<file path="src/rtl/minrv32_mem_adapter.sv">
// minrv32_mem_adapter
//
// Bridges the minrv32 core's byte-addressed load/store port onto a simple
// word-oriented valid/ready bus. One core request becomes at most one bus
// transfer. The adapter lines store data and byte enables up with the correct
// byte lanes, and right-justifies load data on the way back. Misaligned
// accesses are rejected without touching the bus. A request with no byte
// mask at all is a no-op. A bus transfer that never completes is abandoned
// after TIMEOUT_CYCLES wait cycles. Every outcome ends in a single DONE cycle,
// which releases the stall and reports the result to the core.
//
// Parameters
//   TIMEOUT_CYCLES  bus-wait cycles before a transfer is abandoned (0 = never)
//
// Ports
//   clk, reset                  clock and asynchronous active-high reset
//   core_valid/addr/wdata       core request, store data right-justified
//   core_wstrb/rmask            right-justified store/load byte masks
//   core_rdata/stall/err        right-justified load data, stall, 1-cycle error
//   bus_valid/addr/wdata/wstrb  word-aligned bus request, lane-aligned data
//   bus_ready/rdata/err         bus completion, read word, error response

module minrv32_mem_adapter #(
  parameter int TIMEOUT_CYCLES = 255
) (
  input  logic        clk,
  input  logic        reset,
  input  logic        core_valid,
  input  logic [31:0] core_addr,
  input  logic [31:0] core_wdata,
  input  logic [3:0]  core_wstrb,
  input  logic [3:0]  core_rmask,
  output logic [31:0] core_rdata,
  output logic        core_stall,
  output logic        core_err,
  output logic        bus_valid,
  output logic [31:0] bus_addr,
  output logic [31:0] bus_wdata,
  output logic [3:0]  bus_wstrb,
  input  logic        bus_ready,
  input  logic [31:0] bus_rdata,
  input  logic        bus_err
);

  // The wait counter is at least 8 bits wide. It grows only when a longer
  // timeout is configured.
  localparam int WAIT_W = (TIMEOUT_CYCLES > 255) ? $clog2(TIMEOUT_CYCLES + 1) : 8;
  localparam logic [WAIT_W-1:0] WAIT_LAST = WAIT_W'(TIMEOUT_CYCLES - 1);
  localparam bit TIMEOUT_EN = (TIMEOUT_CYCLES != 0);

  typedef enum logic [1:0] {
    ST_IDLE,
    ST_BUSY,
    ST_DONE
  } state_t;

  state_t            state_q, state_d;
  logic [31:0]       addr_q, addr_d;
  logic [1:0]        off_q, off_d;
  logic [3:0]        rmask_q, rmask_d;
  logic [31:0]       wdata_q, wdata_d;
  logic [3:0]        wstrb_q, wstrb_d;
  logic [WAIT_W-1:0] wait_q, wait_d;
  logic              err_q, err_d;
  logic [31:0]       rdata_q, rdata_d;

  logic [3:0]  size_mask;
  logic        is_noop;
  logic        misaligned;
  logic        timed_out;
  logic [31:0] load_shifted;
  logic [31:0] load_byte_mask;
  logic [31:0] load_data;

  // Request classification. The access size comes from the store mask when
  // the request is a store, and from the load mask otherwise.
  always_comb begin
    size_mask  = (core_wstrb != 4'b0000) ? core_wstrb : core_rmask;
    is_noop    = (core_wstrb == 4'b0000) && (core_rmask == 4'b0000);
    misaligned = ((size_mask == 4'b0011) && core_addr[0]) ||
                 ((size_mask == 4'b1111) && (core_addr[1:0] != 2'b00));
  end

  // The timeout fires on the wait cycle that would bring the counter up to
  // TIMEOUT_CYCLES. That gives exactly TIMEOUT_CYCLES cycles of bus_valid.
  // A ready in that same cycle still completes normally.
  always_comb begin
    timed_out      = TIMEOUT_EN && (wait_q == WAIT_LAST) && !bus_ready;
    load_shifted   = bus_rdata >> {off_q, 3'b000};
    load_byte_mask = {{8{rmask_q[3]}}, {8{rmask_q[2]}},
                      {8{rmask_q[1]}}, {8{rmask_q[0]}}};
    load_data      = load_shifted & load_byte_mask;
  end

  always_ff @(posedge clk or posedge reset) begin
    if (reset) begin
      state_q <= ST_IDLE;
    end else begin
      state_q <= state_d;
    end
  end

  always_comb begin
    state_d = state_q;
    case (state_q)
      ST_IDLE: begin
        if (core_valid) begin
          state_d = (is_noop || misaligned) ? ST_DONE : ST_BUSY;
        end
      end
      ST_BUSY: begin
        if (bus_ready || timed_out) begin
          state_d = ST_DONE;
        end
      end
      ST_DONE: state_d = ST_IDLE;
      default: state_d = ST_IDLE;
    endcase
  end

  // Datapath next-state. The request is latched once in IDLE and then held
  // untouched while the bus transfer runs. rdata_q only changes when a load
  // completes on the bus.
  always_comb begin
    addr_d  = addr_q;
    off_d   = off_q;
    rmask_d = rmask_q;
    wdata_d = wdata_q;
    wstrb_d = wstrb_q;
    wait_d  = wait_q;
    err_d   = err_q;
    rdata_d = rdata_q;
    case (state_q)
      ST_IDLE: begin
        if (core_valid) begin
          addr_d  = {core_addr[31:2], 2'b00};
          off_d   = core_addr[1:0];
          rmask_d = core_rmask;
          wdata_d = core_wdata << {core_addr[1:0], 3'b000};
          wstrb_d = core_wstrb << core_addr[1:0];
          wait_d  = '0;
          err_d   = misaligned && !is_noop;
        end
      end
      ST_BUSY: begin
        if (bus_ready) begin
          err_d = bus_err;
          if (rmask_q != 4'b0000) begin
            rdata_d = load_data;
          end
        end else begin
          wait_d = wait_q + WAIT_W'(1);
          if (timed_out) begin
            err_d = 1'b1;
          end
        end
      end
      default: begin
      end
    endcase
  end

  always_ff @(posedge clk or posedge reset) begin
    if (reset) begin
      addr_q  <= '0;
      off_q   <= '0;
      rmask_q <= '0;
      wdata_q <= '0;
      wstrb_q <= '0;
      wait_q  <= '0;
      err_q   <= 1'b0;
      rdata_q <= '0;
    end else begin
      addr_q  <= addr_d;
      off_q   <= off_d;
      rmask_q <= rmask_d;
      wdata_q <= wdata_d;
      wstrb_q <= wstrb_d;
      wait_q  <= wait_d;
      err_q   <= err_d;
      rdata_q <= rdata_d;
    end
  end

  // Outputs. The stall is raised combinationally as soon as a request shows
  // up in IDLE. DONE drops it, so the core sees its result in that cycle.
  always_comb begin
    bus_valid  = (state_q == ST_BUSY);
    core_stall = ((state_q == ST_IDLE) && core_valid) || (state_q == ST_BUSY);
    core_err   = (state_q == ST_DONE) && err_q;
  end

  assign core_rdata = rdata_q;
  assign bus_addr   = addr_q;
  assign bus_wdata  = wdata_q;
  assign bus_wstrb  = wstrb_q;

endmodule

</file>
<file path="config.mk">
export PLATFORM = asap7
export DESIGN_NAME = minrv32_mem_adapter
export DESIGN_NICKNAME = d
export VERILOG_FILES = /design/src/rtl/minrv32_mem_adapter.sv
export SDC_FILE = /design/constraint.sdc
export NUM_CORES = 1
export LEC_CHECK = 0
export ABC_CLOCK_PERIOD_IN_PS = 360
export BUFFER_PORTS_ARGS = -buffer_cell BUFx2_ASAP7_75t_R
export CAP_MARGIN = 15
export CORE_MARGIN = 1.2
export CORE_UTILIZATION = 50
export CORNER = BC
export CTS_CLUSTER_DIAMETER = 15
export DETAILED_ROUTE_END_ITERATION = 10
export PLACE_DENSITY = 0.79
export SLEW_MARGIN = 30
export SYNTH_ARGS = -nofsm -noshare
export SYNTH_HDL_FRONTEND = slang
export SYNTH_SLANG_ARGS = --single-unit
</file>
<file path="constraint.sdc">
# times in ps, capacitances in fF
create_clock -name clk -period 360 [get_ports clk]
set_input_delay 72 -clock clk [delete_from_list [all_inputs] [get_ports clk]]
set_output_delay 72 -clock clk [all_outputs]
set_load 5 [all_outputs]
</file>
After elaboration in Yosys (flattened, before gate mapping)
Cells that the tools add are included.
{"block": "op_classes", "n_reduce_logical": 25, "n_eq_ne": 9, "n_addsub": 1, "n_mux": 12, "n_bitwise": 1, "shift": 3}
{"op": "AND 32 bit", "count": 1}
{"op": "<< shifter 32 x 5 -> 32 bit", "count": 1}
{"op": "right shift 32 x 5 -> 32 bit", "count": 1}
{"op": "2-to-1 mux 8 bit", "count": 2}
{"op": "one-hot mux 8 bit (2 select lines)", "count": 1}
{"op": "AND reduction 3 bit", "count": 3}
{"op": "adder 8 x 1 -> 8 bit, second input constant", "count": 1}
{"op": "equality test 8 bit, second input constant", "count": 1}
{"op": "zero test 4 bit", "count": 2}
{"op": "nonzero test 4 bit", "count": 2}
{"op": "logical AND 1 bit", "count": 7}
{"op": "2-to-1 mux 2 bit", "count": 3}
{"op": "equality test 4 x 2 -> 1 bit, second input constant", "count": 1}
{"op": "equality test 4 bit, second input constant", "count": 1}
{"op": "logical OR 1 bit", "count": 4}
{"op": "2-to-1 mux 4 bit", "count": 1}
{"op": "!= test 2 bit, second input constant", "count": 2}
{"op": "one-hot mux 2 bit (2 select lines)", "count": 1}
{"op": "AND reduction 2 bit", "count": 2}
{"op": "nonzero test 2 bit", "count": 2}
{"op": "<< shifter 4 x 2 -> 4 bit", "count": 1}
{"op": "2-to-1 mux 1 bit", "count": 3}
{"op": "!= test 3 x 1 -> 1 bit, second input constant", "count": 1}
{"op": "equality test 2 x 1 -> 1 bit, second input constant", "count": 1}
{"op": "other kinds (5)", "count": 6}
{"block": "totals", "inputBits": 109, "register_bits": 115, "elab_cells": 60}

Longest topological paths before layout
Gate-level depths: netlist of the first run.
{"block": "logic_depth", "word_depth": 9, "mapped_depth": 7, "depth_no_buf": 6}

Worst setup path before layout of the first run
No wires, ideal clock.
{"block": "synth_timing", "path_type": "input to register", "startpoint": "input port core_wstrb[0]", "endpoint": "register state_q[1]", "setup_slack_ps": 161.5, "t_arrival_ps": 183.7, "path_stages": 6, "setup_time_ps": 14.8, "path_cell_list": "BUFx6f OR4x2 INVx1 AO32x1 OA211x2 OA211x2"}
{"block": "synth_via", "elab_chain_cells": 9, "word_cells_on_any_way": 13, "classes_between": "eq/ne (2); mux (4); reduce/logical (7)"}
{"element": "from (decl)", "line_no": "31", "rtl": "input logic [3:0] core_wstrb,"}
{"element": "nonzero test 4 bit", "line_no": "78", "rtl": "size_mask = (core_wstrb != 4'b0000) ? core_wstrb : core_rmask;"}
{"element": "2-to-1 mux 4 bit", "line_no": "78"}
{"element": "equality test 4 x 2 -> 1 bit or equality test 4 bit (tied branches)", "line_no": "80, 81"}
{"element": "logical AND 1 bit, on equally long branches", "line_no": "80, 81"}
{"element": "logical OR 1 bit", "line_no": "80", "rtl": "misaligned = ((size_mask == 4'b0011) && core_addr[0]) ||"}
{"element": "logical OR 1 bit *", "line_no": "108", "rtl": "state_d = (is_noop || misaligned) ? ST_DONE : ST_BUSY;"}
{"element": "2-to-1 mux 2 bit *", "line_no": "108"}
{"element": "2-to-1 mux 2 bit *", "line_no": "107", "rtl": "if (core_valid) begin"}
{"element": "one-hot mux 2 bit (2 select lines) *", "line_no": "105", "rtl": "case (state_q)"}
{"element": "to (signal assigned)", "line_no": "99", "rtl": "state_q <= state_d;"}
{"element": "to (decl)", "line_no": "57", "rtl": "state_t state_q, state_d;"}
Every way passes the cells marked *; elsewhere a longest branch is shown, timed or not. The select of a mux whose other input is x is not followed.
A chain may end at the register's enable or synchronous reset.

Worst setup path after layout of the first run
{"block": "layout_timing", "startpoint": "register state_q[0]", "endpoint": "output port core_stall"}
{"block": "layout_via", "elab_chain_cells": 3, "word_cells_on_any_way": 4, "classes_between": "eq/ne (1); reduce/logical (3)"}
{"element": "zero test 2 bit", "line_no": "189", "rtl": "core_stall = ((state_q == ST_IDLE) && core_valid) || (state_q == ST_BUSY);"}
{"element": "logical AND 1 bit", "line_no": "189"}
{"element": "logical OR 1 bit *", "line_no": "189"}
{"element": "to (decl)", "line_no": "34", "rtl": "output logic core_stall,"}
Every way passes the cells marked *; elsewhere a longest branch is shown, timed or not.

==> results of run 1 <==
-- layer usage --
metal  part of all wire (%)  vias up  wire [um]  track usage, %
M7                        0        -          0               0
M6                        0        0          0               0
M5                      6.8        0        148            4.81
M4                       11      137        248            3.65
M3                       47      541       1020            19.6
M2                       35     3895        773            23.1
M1                        -     2745          -               -
-- layout by cell type (no fill, tap or decap), drive strengths merged --
master / netlist / layout
OR4: 5 / 5
AND2: 43 / 43
AO22: 8 / 8
BUF: 43 / 236
OA211: 32 / 32
DFFASRHQN: 115 / 115
AOI21: 28 / 28
TIEHI: 1 / 115
AND3: 43 / 43
NAND2: 27 / 27
INV: 137 / 151
TIELO: 1 / 2
OR3: 25 / 25
OR2: 36 / 36
OR5: 1 / 1
OAI22: 8 / 8
NOR3: 2 / 2
OA21: 38 / 38
AO32: 1 / 1
AO21: 68 / 68
OAI21: 19 / 19
AND4: 2 / 2
NOR2: 5 / 5
XNOR2: 4 / 4
-- worst max path at each step --
| stage | startpoint | end | slack [ps] |
|---|---|---|---|
| finish | state_q[0] | core_stall | 96 |
| floorplan | reset | bus_addr[10] | 75 |
| global route | state_q[0] | core_stall | 89 |
| detailed placement | core_addr[0] | bus_wdata[28] | 72 |
| global placement | core_addr[0] | bus_wstrb[3] | 72 |
| CTS | state_q[0] | core_stall | 95 |
-- worst max-delay path, delay by kind of cell, from the launching register on --
kind	cells	cell delay, ps
buf+inv	2	39
compound gates	1	30
flops	1	60
-- kinds of logic (layout without fill, tap and decap cells) --
logic type / count (synthesis) / count (layout) / share of synthesized area [%]
AO/OA/AOI/OAI: 202 / 202 / 23.1
XOR/XNOR: 4 / 4 / 0.692
buffers and inverters: 180 / 387 / 10.7
flip-flops: 115 / 115 / 47.1
other: 2 / 117 / 0.0944
AND/OR/NAND/NOR: 189 / 189 / 18.4
-- metrics by stage --
step	cell area, sq um	hold slack (ps)	std cells	util, %
floorplan	97.7	36.9	807	-
global placement	113	38.1	1080	63.0
detailed placement	113	38.4	1080	63.0
CTS	118	23.2	1112	65.7
global route	118	21.3	1112	65.7
finish	118	25.1	1112	65.7
-- where the power goes --
part	total [mW]	internal, mW	switching [mW]
Combinational	1.56	0.647	0.917
Clock	0.522	0.290	0.232
Sequential	0.861	0.745	0.116
-- synthesized netlist by cell type (4+ instances only) --
master       instances
NOR2x1               5
XNOR2x2              4
BUFx6f               5
OAI22x1              8
NAND2x1             25
AND2x2              43
OA211x2             32
OA21x2              38
AO21x1              68
OAI21x1             19
OR3x1               25
INVx1              133
OR2x2               36
AO22x1               8
AOI21x1             28
BUFx2               33
DFFASRHQNx1        115
AND3x1              42
-- cell type report --
class,instances,area share [%]
tie cells,117,4.35
repair buffers,218,13.8
well taps,98,2.43
clock buffers,18,2.92
clock inverters,14,1.08
inverters,137,5.19
flip-flops and latches,115,37.0
multi-input cells,395,33.2
-- sequential cells by signal (all words and copies together), names as in the netlist --
signal      cells
off_q           2
err_q           1
wait_q          8
core_rdata     32
rmask_q         4
bus_wstrb       4
bus_wdata      32
bus_addr       30
state_q         2
==> insert_results.sql, run 1 <==
INSERT INTO impl_metrics (metric_group, metric, value, unit) VALUES
('critical_path', 'critical_path_required', '288', 'ps'),
('yosys', 'synth_async_sr_flop_share', '100', '%'),
('timing', 'setup_viol', '0', ''),
('power_and_ir_drop', 'powerDensity', '25000', 'mW/mm^2'),
('yosys', 'synth_largest_type_area_fraction', '47.1', '%'),
('yosys', 'yosys.cell_types.count', '34', ''),
('drt', 'post-route-drc-count', '0', ''),
('grt', 'overflow', '0', ''),
('power_and_ir_drop', 'total_power', '2.95', 'mW'),
('clock_network', 'ctsRootBufferMaster', 'BUFx4', ''),
('clock_network', 'sink_count', '115', ''),
('timing', 'fin_ws', '96.1', 'ps'),
('timing', 'setup_tns', '0', 'ps'),
('critical_path', 'crit_path_end_kind', 'output port', ''),
('drt', 'postRouteWirelength', '2190', 'um'),
('grt', 'global_route_wire_length_before_repair', '3470', 'um'),
('critical_path', 'cell_by_cell_trace_of_the_critical_path', 'INVx3, OA21x2, BUFx2', ''),
('min_path', 'end_point_of_the_worst_hold_path', 'bus_addr[10]', ''),
('timing', 'final.period_utilization', '73.3', '%'),
('critical_path', 'slack_of_the_worst_reg_to_reg_path', '120', 'ps'),
('critical_path', 'slowest_cp_cell', 'DFFASRHQNx1', ''),
('placed_design', 'port-buffer-count', '209', ''),
('critical_path', 'crit_path_max_incr_delay', '60', 'ps'),
('finish', 'layout-area-overhead-vs-synth', '27.1', '%'),
('floorplanning', 'die_footprint', '256', 'sq um'),
('clock_network', 'clock_tree_from_tritoncts', 'built', ''),
('timing', 'drv_slew', '0', ''),
('finish', 'num_antenna_cells', '0', ''),
('drt', 'routedWlPerCell', '1.97', 'um'),
('clock_network', 'cts_hold_buffers', '0', ''),
('floorplanning', 'number_of_placed_i_o_pins', '212', ''),
('clock_network', 'worst_setup_hold_path_clk_slew', '12', 'ps'),
('floorplanning', 'die-height', '16.0', 'um'),
('yosys', 'mean_instance_size_in_the_synthesized_netlist', '0.134', 'sq um'),
('clock_network', 'clockBufferDepth', '2', ''),
('critical_path', 'regToRegStartpoint', 'state_q[0]', ''),
('power_and_ir_drop', 'leakagePower', '58.9', 'nW'),
('timing', 'rsz0062_at_grt', 'no', ''),
('run_status', 'outcome', 'finished, final reports clean', ''),
('yosys', 'yosys_register_bits', '115', ''),
('timing', 'final-hold-violation-count', '0', ''),
('yosys', 'yosys_warnings', '1', ''),
('clock_network', 'worst_skew_pair_latency', '60', 'ps'),
('yosys', 'synth_top_area_cell', 'DFFASRHQNx1', ''),
('min_path', 'worst_hold_path.num_cells', '2', ''),
('drt', 'drtPass1Iterations', '4', ''),
('yosys', 'synthCells', '692', ''),
('min_path', 'min-delay-path-class', 'in2reg', ''),
('timing', 'worst_pin_slew', '146', 'ps'),
('timing', 'final.setup_skew', '3.66', 'ps'),
('yosys', 'ys_seq_area_share', '47.1', '%'),
('finish', 'fill_cells', '1086', ''),
('floorplanning', 'rows', '49', ''),
('clock_network', 'post_cts_resized', '0', ''),
('critical_path', 'regToRegEndpoint', 'bus_addr[7]', ''),
('finish', 'layout-drive-gt1-share', '40.8', '%'),
('floorplanning', 'fp.coreArea', '179', 'sq um'),
('clock_network', 'numCtsBuffers', '17', ''),
('finish', 'multiInputGateArea', '39.1', 'sq um'),
('critical_path', 'setup.worst_path.class', 'reg2out', ''),
('grt', 'grtUsageTotal', '10.4', '%'),
('grt', 'grt_start_max_net_pins', '42', ''),
('job', 'maxCapViolations', '0', ''),
('placed_design', 'post-place-ws', '71.7', 'ps'),
('critical_path', 'timing.critical_path.arrival', '192', 'ps'),
('timing', 'slew-limit-headroom', '54.3', '%'),
('critical_path', 'critPathMaxFanout', '10', ''),
('yosys', 'netlist_top_cells_area', 'DFFASRHQNx1, AO21x1, INVx1', ''),
('power_and_ir_drop', 'worst_vdd_rail_ir_drop', '5.77', 'mV'),
('placed_design', 'routabilityCongestion', '0.559', ''),
('timing', 'timing.final.crit_period', '264', 'ps');
No activity file was read; power rests on OpenSTA's default activity.
==> inputs of run 2 (changes only) <==
--- a/config.mk
+++ b/config.mk
@@ -5,11 +5,11 @@
 export SDC_FILE = /design/constraint.sdc
 export NUM_CORES = 1
 export LEC_CHECK = 0
-export ABC_CLOCK_PERIOD_IN_PS = 360
+export ABC_CLOCK_PERIOD_IN_PS = 230
 export BUFFER_PORTS_ARGS = -buffer_cell BUFx2_ASAP7_75t_R
 export CAP_MARGIN = 15
 export CORE_MARGIN = 1.2
-export CORE_UTILIZATION = 50
+export CORE_UTILIZATION = 48
 export CORNER = BC
 export CTS_CLUSTER_DIAMETER = 15
 export DETAILED_ROUTE_END_ITERATION = 10
==> constraint.sdc (replaced) <==
# times in ps, capacitances in fF
create_clock -name clk -period 230 [get_ports clk]
set_input_delay 46 -clock clk [delete_from_list [all_inputs] [get_ports clk]]
set_output_delay 46 -clock clk [all_outputs]
set_load 5 [all_outputs]
==> insert_results.sql, run 2 (same netlist as run 1, synthesis figures left out) <==
INSERT INTO impl_metrics (metric_group, metric, value, unit) VALUES
('placed_design', 'post-place-ws', '38.4', 'ps'),
('floorplanning', 'die_footprint', '265', 'sq um'),
('drt', 'final_antenna_net_count', '0', ''),
('floorplanning', 'rows', '50', ''),
('clock_network', 'ctsRootBufferMaster', 'BUFx4', ''),
('critical_path', 'start_kind', 'flip-flop', ''),
('floorplanning', 'die_width', '16.3', 'um'),
('min_path', 'min-delay-path-class', 'in2reg', ''),
('drt', 'drtPass1Iterations', '4', ''),
('floorplanning', 'fp.coreArea', '187', 'sq um'),
('grt', 'grt_start_max_net_pins', '45', ''),
('finish', 'nets', '1155', ''),
('timing', 'final.setup_skew', '3.74', 'ps'),
('finish', 'layout-drive-gt1-share', '43.3', '%'),
('clock_network', 'worst_setup_hold_path_clk_slew', '11', 'ps'),
('placed_design', 'port-buffer-count', '209', ''),
('job', 'maxCapViolations', '0', ''),
('clock_network', 'h-tree-depth', '4', ''),
('grt', 'number_of_global_route_vias_before_repair', '7202', ''),
('critical_path', 'timing.critical_path.arrival', '177', 'ps'),
('timing', 'setup_viol', '0', ''),
('timing', 'setup_tns', '0', 'ps'),
('grt', 'grtUsagem2', '23.1', '%'),
('timing', 'slew-limit-headroom', '79.1', '%'),
('grt', 'global_route.usage.m4', '5.35', '%'),
('placed_design', 'routabilityCongestion', '0.578', ''),
('placed_design', 'place_hpwl', '1730', 'um'),
('finish', 'layout-area-overhead-vs-synth', '31.8', '%'),
('clock_network', 'numCtsBuffers', '17', ''),
('grt', 'm3_usage', '20.2', '%'),
('clock_network', 'clockBufferDepth', '2', ''),
('grt', 'grtUsageTotal', '10.7', '%'),
('timing', 'fin_ws', '7.50', 'ps'),
('clock_network', 'clock_tree_from_tritoncts', 'built', ''),
('finish', 'num_antenna_cells', '0', ''),
('timing', 'rsz0062_at_grt', 'no', ''),
('grt', 'overflow', '0', ''),
('timing', 'timing.final.crit_period', '222', 'ps'),
('run_status', 'outcome', 'finished, final reports clean', ''),
('drt', 'detailroute.wirelength.m3', '1060', 'um'),
('drt', 'detail_route.vias_per_cell', '6.45', ''),
('floorplanning', 'number_of_placed_i_o_pins', '212', ''),
('timing', 'fmaxAchievable', '4.49', 'GHz'),
('finish', 'mostFrequentLayoutCells', 'BUFx2, INVx1, DFFASRHQNx1, TIEHIx1, AO21x1', ''),
('drt', 'wl_m4', '335', 'um'),
('timing', 'final-hold-violation-count', '0', ''),
('power_and_ir_drop', 'leakagePower', '61.9', 'nW'),
('critical_path', 'setup.worst_path.class', 'reg2out', ''),
('grt', 'global_route_wire_length_before_repair', '3620', 'um'),
('floorplanning', 'die-height', '16.3', 'um'),
('critical_path', 'critPathMaxFanout', '10', ''),
('timing', 'worst_pin_slew', '66.8', 'ps'),
('drt', 'routedWlPerCell', '1.97', 'um'),
('clock_network', 'postCtsSetupRepairBufs', '0', ''),
('drt', 'post-route-drc-count', '0', ''),
('finish', 'final_core_occ', '65.4', '%'),
('drt', 'vias', '7472', ''),
('critical_path', 'crit_path_end_kind', 'output port', ''),
('drt', 'detailedRoute.firstIterationViolations', '203', ''),
('drt', 'route.layer.m2.wl', '749', 'um'),
('clock_network', 'sink_count', '115', ''),
('clock_network', 'worst_skew_pair_latency', '61', 'ps'),
('critical_path', 'critical_path_required', '184', 'ps'),
('drt', 'postRouteWirelength', '2290', 'um'),
('finish', 'most_common_library_cell_in_the_layout_ignoring_fill_and_taps', 'BUFx2', ''),
('power_and_ir_drop', 'worst_vdd_rail_ir_drop', '9.25', 'mV'),
('grt', 'grt.busiest_layer', 'M2', ''),
('timing', 'final.period_utilization', '96.7', '%'),
('power_and_ir_drop', 'powerDensity', '38700', 'mW/mm^2'),
('timing', 'drv_slew', '0', ''),
('floorplanning', 'initial_core_utilization', '49.6', '%');
==> run 2: layer usage <==
layer	vias to the layer above	part of all wire [%]
M1	2835	-
M2	3931	33
M3	579	46
M4	127	15
M5	0	6.2
M6	0	0
M7	-	0
==> run 2: report_power, final <==
group	internal, mW	switching [mW]
Sequential	1.17	0.159
Clock	0.513	0.374
Combinational	1.05	1.46
Total	2.72	2.00
==> run 2: layout make-up <==
class / count / area, sq um
sequential: 115 / 43.6
clock inverter: 12 / 1.36
clock buffer: 20 / 3.95
multi-input combinational: 395 / 39.1
inverter: 137 / 6.11
timing repair buffer: 263 / 19.9
fill: 1062 / 64.5
tap: 100 / 2.92
tie: 117 / 5.12
==> run 2: final timing paths <==
kind                                    start       endpoint  slack (ps)  cells after the start
min in group asynchronous               reset    bus_addr[5]           8                      3
max in group asynchronous               reset   bus_wstrb[0]         158                      4
worst max-delay path               state_q[0]     core_stall           8                      3
worst max register to register     state_q[0]   bus_wstrb[3]          31                      6
worst min-delay path            core_rmask[3]     rmask_q[3]           4                      2
worst min register to register  bus_wdata[29]  bus_wdata[29]          39                      1
==> run 2: worst max-delay path, stage by stage (launching register included) <==
cell,delay [ps]
DFFASRHQNx1,48
INVx3,11
OA21x2,30
BUFx2,25
==> run 2: repair_timing <==
action                                 in CTS  in global routing
resized for setup                           0                  0
endpoints found under the hold margin      44                  2
hold buffers                               31                  2
==> run 2: metrics by stage <==
| step | power, mW | std cells | hold slack [ps] | area (sq um) |
|---|---|---|---|---|
| 3_3_place_gp | 3.82 | 1094 | 38.1 | 114 |
| 2_1_floorplan | 3.34 | 807 | 36.9 | 97.7 |
| 6_report | 4.72 | 1159 | 4.37 | 122 |
| 3_5_place_dp | 3.84 | 1094 | 38.7 | 114 |
| 5_1_grt | 4.88 | 1159 | 1.74 | 122 |
| 4_1_cts | 4.74 | 1157 | 0.476 | 122 |
==> inputs of run 3 (changes only) <==
--- a/config.mk
+++ b/config.mk
@@ -5,11 +5,11 @@
 export SDC_FILE = /design/constraint.sdc
 export NUM_CORES = 1
 export LEC_CHECK = 0
-export ABC_CLOCK_PERIOD_IN_PS = 230
+export ABC_CLOCK_PERIOD_IN_PS = 239
 export BUFFER_PORTS_ARGS = -buffer_cell BUFx2_ASAP7_75t_R
 export CAP_MARGIN = 15
 export CORE_MARGIN = 1.2
-export CORE_UTILIZATION = 48
+export CORE_UTILIZATION = 50
 export CORNER = BC
 export CTS_CLUSTER_DIAMETER = 15
 export DETAILED_ROUTE_END_ITERATION = 10
==> constraint.sdc (replaced) <==
# times in ps, capacitances in fF
create_clock -name clk -period 239 [get_ports clk]
set_input_delay 47.8 -clock clk [delete_from_list [all_inputs] [get_ports clk]]
set_output_delay 47.8 -clock clk [all_outputs]
set_load 5 [all_outputs]
==> insert_results.sql, run 3 (same netlist as run 1, synthesis figures left out) <==
INSERT INTO impl_metrics (metric_group, metric, value, unit) VALUES
('floorplanning', 'die_footprint', '256', 'sq um'),
('drt', 'final_antenna_net_count', '0', ''),
('job', 'maxCapViolations', '0', ''),
('drt', 'drtPass1Iterations', '4', ''),
('timing', 'setup_viol', '0', ''),
('timing', 'worst_pin_slew', '100', 'ps'),
('critical_path', 'critPathMaxFanout', '10', ''),
('drt', 'post-route-drc-count', '0', ''),
('placed_design', 'routabilityCongestion', '0.550', ''),
('drt', 'postRouteWirelength', '2260', 'um'),
('critical_path', 'start_kind', 'flip-flop', ''),
('clock_network', 'ctsRootBufferMaster', 'BUFx4', ''),
('drt', 'detailroute.wirelength.m3', '1070', 'um'),
('floorplanning', 'fp.coreArea', '179', 'sq um'),
('floorplanning', 'initial_core_utilization', '51.7', '%'),
('floorplanning', 'die_width', '16.0', 'um'),
('finish', 'num_antenna_cells', '0', ''),
('power_and_ir_drop', 'powerDensity', '37000', 'mW/mm^2'),
('min_path', 'min-delay-path-class', 'in2reg', ''),
('finish', 'post_layout_nonfiller_instances', '1155', ''),
('drt', 'detailedRoute.firstIterationViolations', '165', ''),
('finish', 'most_common_library_cell_in_the_layout_ignoring_fill_and_taps', 'BUFx2', ''),
('clock_network', 'sink_count', '115', ''),
('power_and_ir_drop', 'worst_vdd_rail_ir_drop', '9.36', 'mV'),
('timing', 'rsz0062_at_grt', 'no', ''),
('clock_network', 'h-tree-depth', '4', ''),
('floorplanning', 'die-height', '16.0', 'um'),
('placed_design', 'placed_cells_incl_taps', '1090', ''),
('clock_network', 'worst_setup_hold_path_clk_slew', '12', 'ps'),
('clock_network', 'clock_tree_from_tritoncts', 'built', ''),
('clock_network', 'numCtsBuffers', '17', ''),
('drt', 'route.layer.m2.wl', '776', 'um'),
('run_status', 'outcome', 'finished, final reports clean', ''),
('timing', 'final.period_utilization', '96.0', '%'),
('finish', 'layout-drive-gt1-share', '43.2', '%'),
('finish', 'nets', '1153', ''),
('drt', 'vias', '7512', ''),
('timing', 'slew-limit-headroom', '68.6', '%'),
('critical_path', 'timing.critical_path.arrival', '182', 'ps'),
('drt', 'detail_route.vias_per_cell', '6.50', ''),
('grt', 'grt_start_max_net_pins', '50', ''),
('drt', 'routedWlPerCell', '1.95', 'um'),
('floorplanning', 'rows', '49', ''),
('clock_network', 'worst_skew_pair_latency', '62', 'ps'),
('finish', 'layout-area-overhead-vs-synth', '31.4', '%'),
('timing', 'drv_slew', '0', ''),
('critical_path', 'setup.worst_path.class', 'reg2out', ''),
('floorplanning', 'number_of_placed_i_o_pins', '212', ''),
('critical_path', 'crit_path_end_kind', 'output port', ''),
('timing', 'final.setup_skew', '3.94', 'ps'),
('timing', 'timing.final.crit_period', '229', 'ps'),
('grt', 'global_route_wire_length_before_repair', '3540', 'um'),
('timing', 'final-hold-violation-count', '0', ''),
('clock_network', 'clockBufferDepth', '2', ''),
('clock_network', 'post_cts_resized', '0', ''),
('finish', 'mostFrequentLayoutCells', 'BUFx2, INVx1, DFFASRHQNx1, TIEHIx1, AO21x1', ''),
('timing', 'setup_tns', '0', 'ps'),
('finish', 'final_core_occ', '67.9', '%'),
('critical_path', 'critical_path_required', '191', 'ps'),
('drt', 'wl_m4', '275', 'um'),
('placed_design', 'port-buffer-count', '209', ''),
('grt', 'overflow', '0', ''),
('timing', 'hold_ws', '4.63', 'ps'),
('placed_design', 'place_hpwl', '1690', 'um'),
('grt', 'grtUsageTotal', '10.7', '%'),
('power_and_ir_drop', 'leakagePower', '61.4', 'nW'),
('timing', 'fmaxAchievable', '4.36', 'GHz'),
('grt', 'number_of_global_route_vias_before_repair', '7074', '');
run 3: cell types whose count changed in the layout (fill, tap and decap cells not counted), moves of 2 or more:
cell,change
BUFx3,+2
INVx4,-3
INVx3,+4
BUFx6f,-3
run 3: layout make-up:
class / count / area [sq um]
tie cells: 117 / 5.12
multi-input cells: 395 / 39.1
flip-flops and latches: 115 / 43.6
clock inverters: 13 / 1.60
inverters: 137 / 6.11
repair buffers: 261 / 19.6
well taps: 98 / 2.86
clock buffers: 19 / 3.72
fillers: 981 / 57.6
run 3: timing repair:
item,4_1_cts,5_1_grt
endpoints found under the hold margin,27,7
setup buffers,1,0
hold buffers,27,5
setup endpoints to repair,1,0
run 3: path summary, 6_finish.rpt:
check | startpoint | to | slack (ps) | depth (start not counted)
max | state_q[0] | core_stall | 10 | 3
min | core_rmask[1] | rmask_q[1] | 5 | 2
max reg2reg | state_q[0] | bus_wdata[28] | 33 | 6
min reg2reg | bus_wdata[29] | bus_wdata[29] | 39 | 1
max in group asynchronous | reset | bus_wdata[0] | 151 | 4
min in group asynchronous | reset | bus_addr[2] | 10 | 3
run 3: critical path, cell delays in order (launching register included):
cell	delay [ps]
DFFASRHQNx1	52
INVx3	12
OA21x2	30
BUFx2	25
run 3: layer usage:
metal  track usage, %  part of all wire, %  up-vias
M5               4.62                  5.8        0
M7                  0                    0        -
M6                  0                    0        0
M3               20.9                   48      553
M2               23.2                   34     3999
M1                  -                    -     2831
M4               4.01                   12      129
run 3: power breakdown:
| group | leakage (nW) | switching (mW) | internal [mW] |
|---|---|---|---|
| Combinational | 44.0 | 1.41 | 1.00 |
| Clock | 4.42 | 0.355 | 0.468 |
| Sequential | 12.9 | 0.154 | 1.12 |
| Total | 61.4 | 1.92 | 2.59 |
run 3: metrics by stage:
stage / area, sq um / worst slack (ps) / power, mW
finish: 122 / 9.68 / 4.51
global route: 122 / 2.71 / 4.66
CTS: 121 / 9.04 / 4.52
detailed placement: 114 / 29.0 / 3.68
global placement: 114 / 30.6 / 3.66
floorplan: 97.7 / 56.2 / 3.21
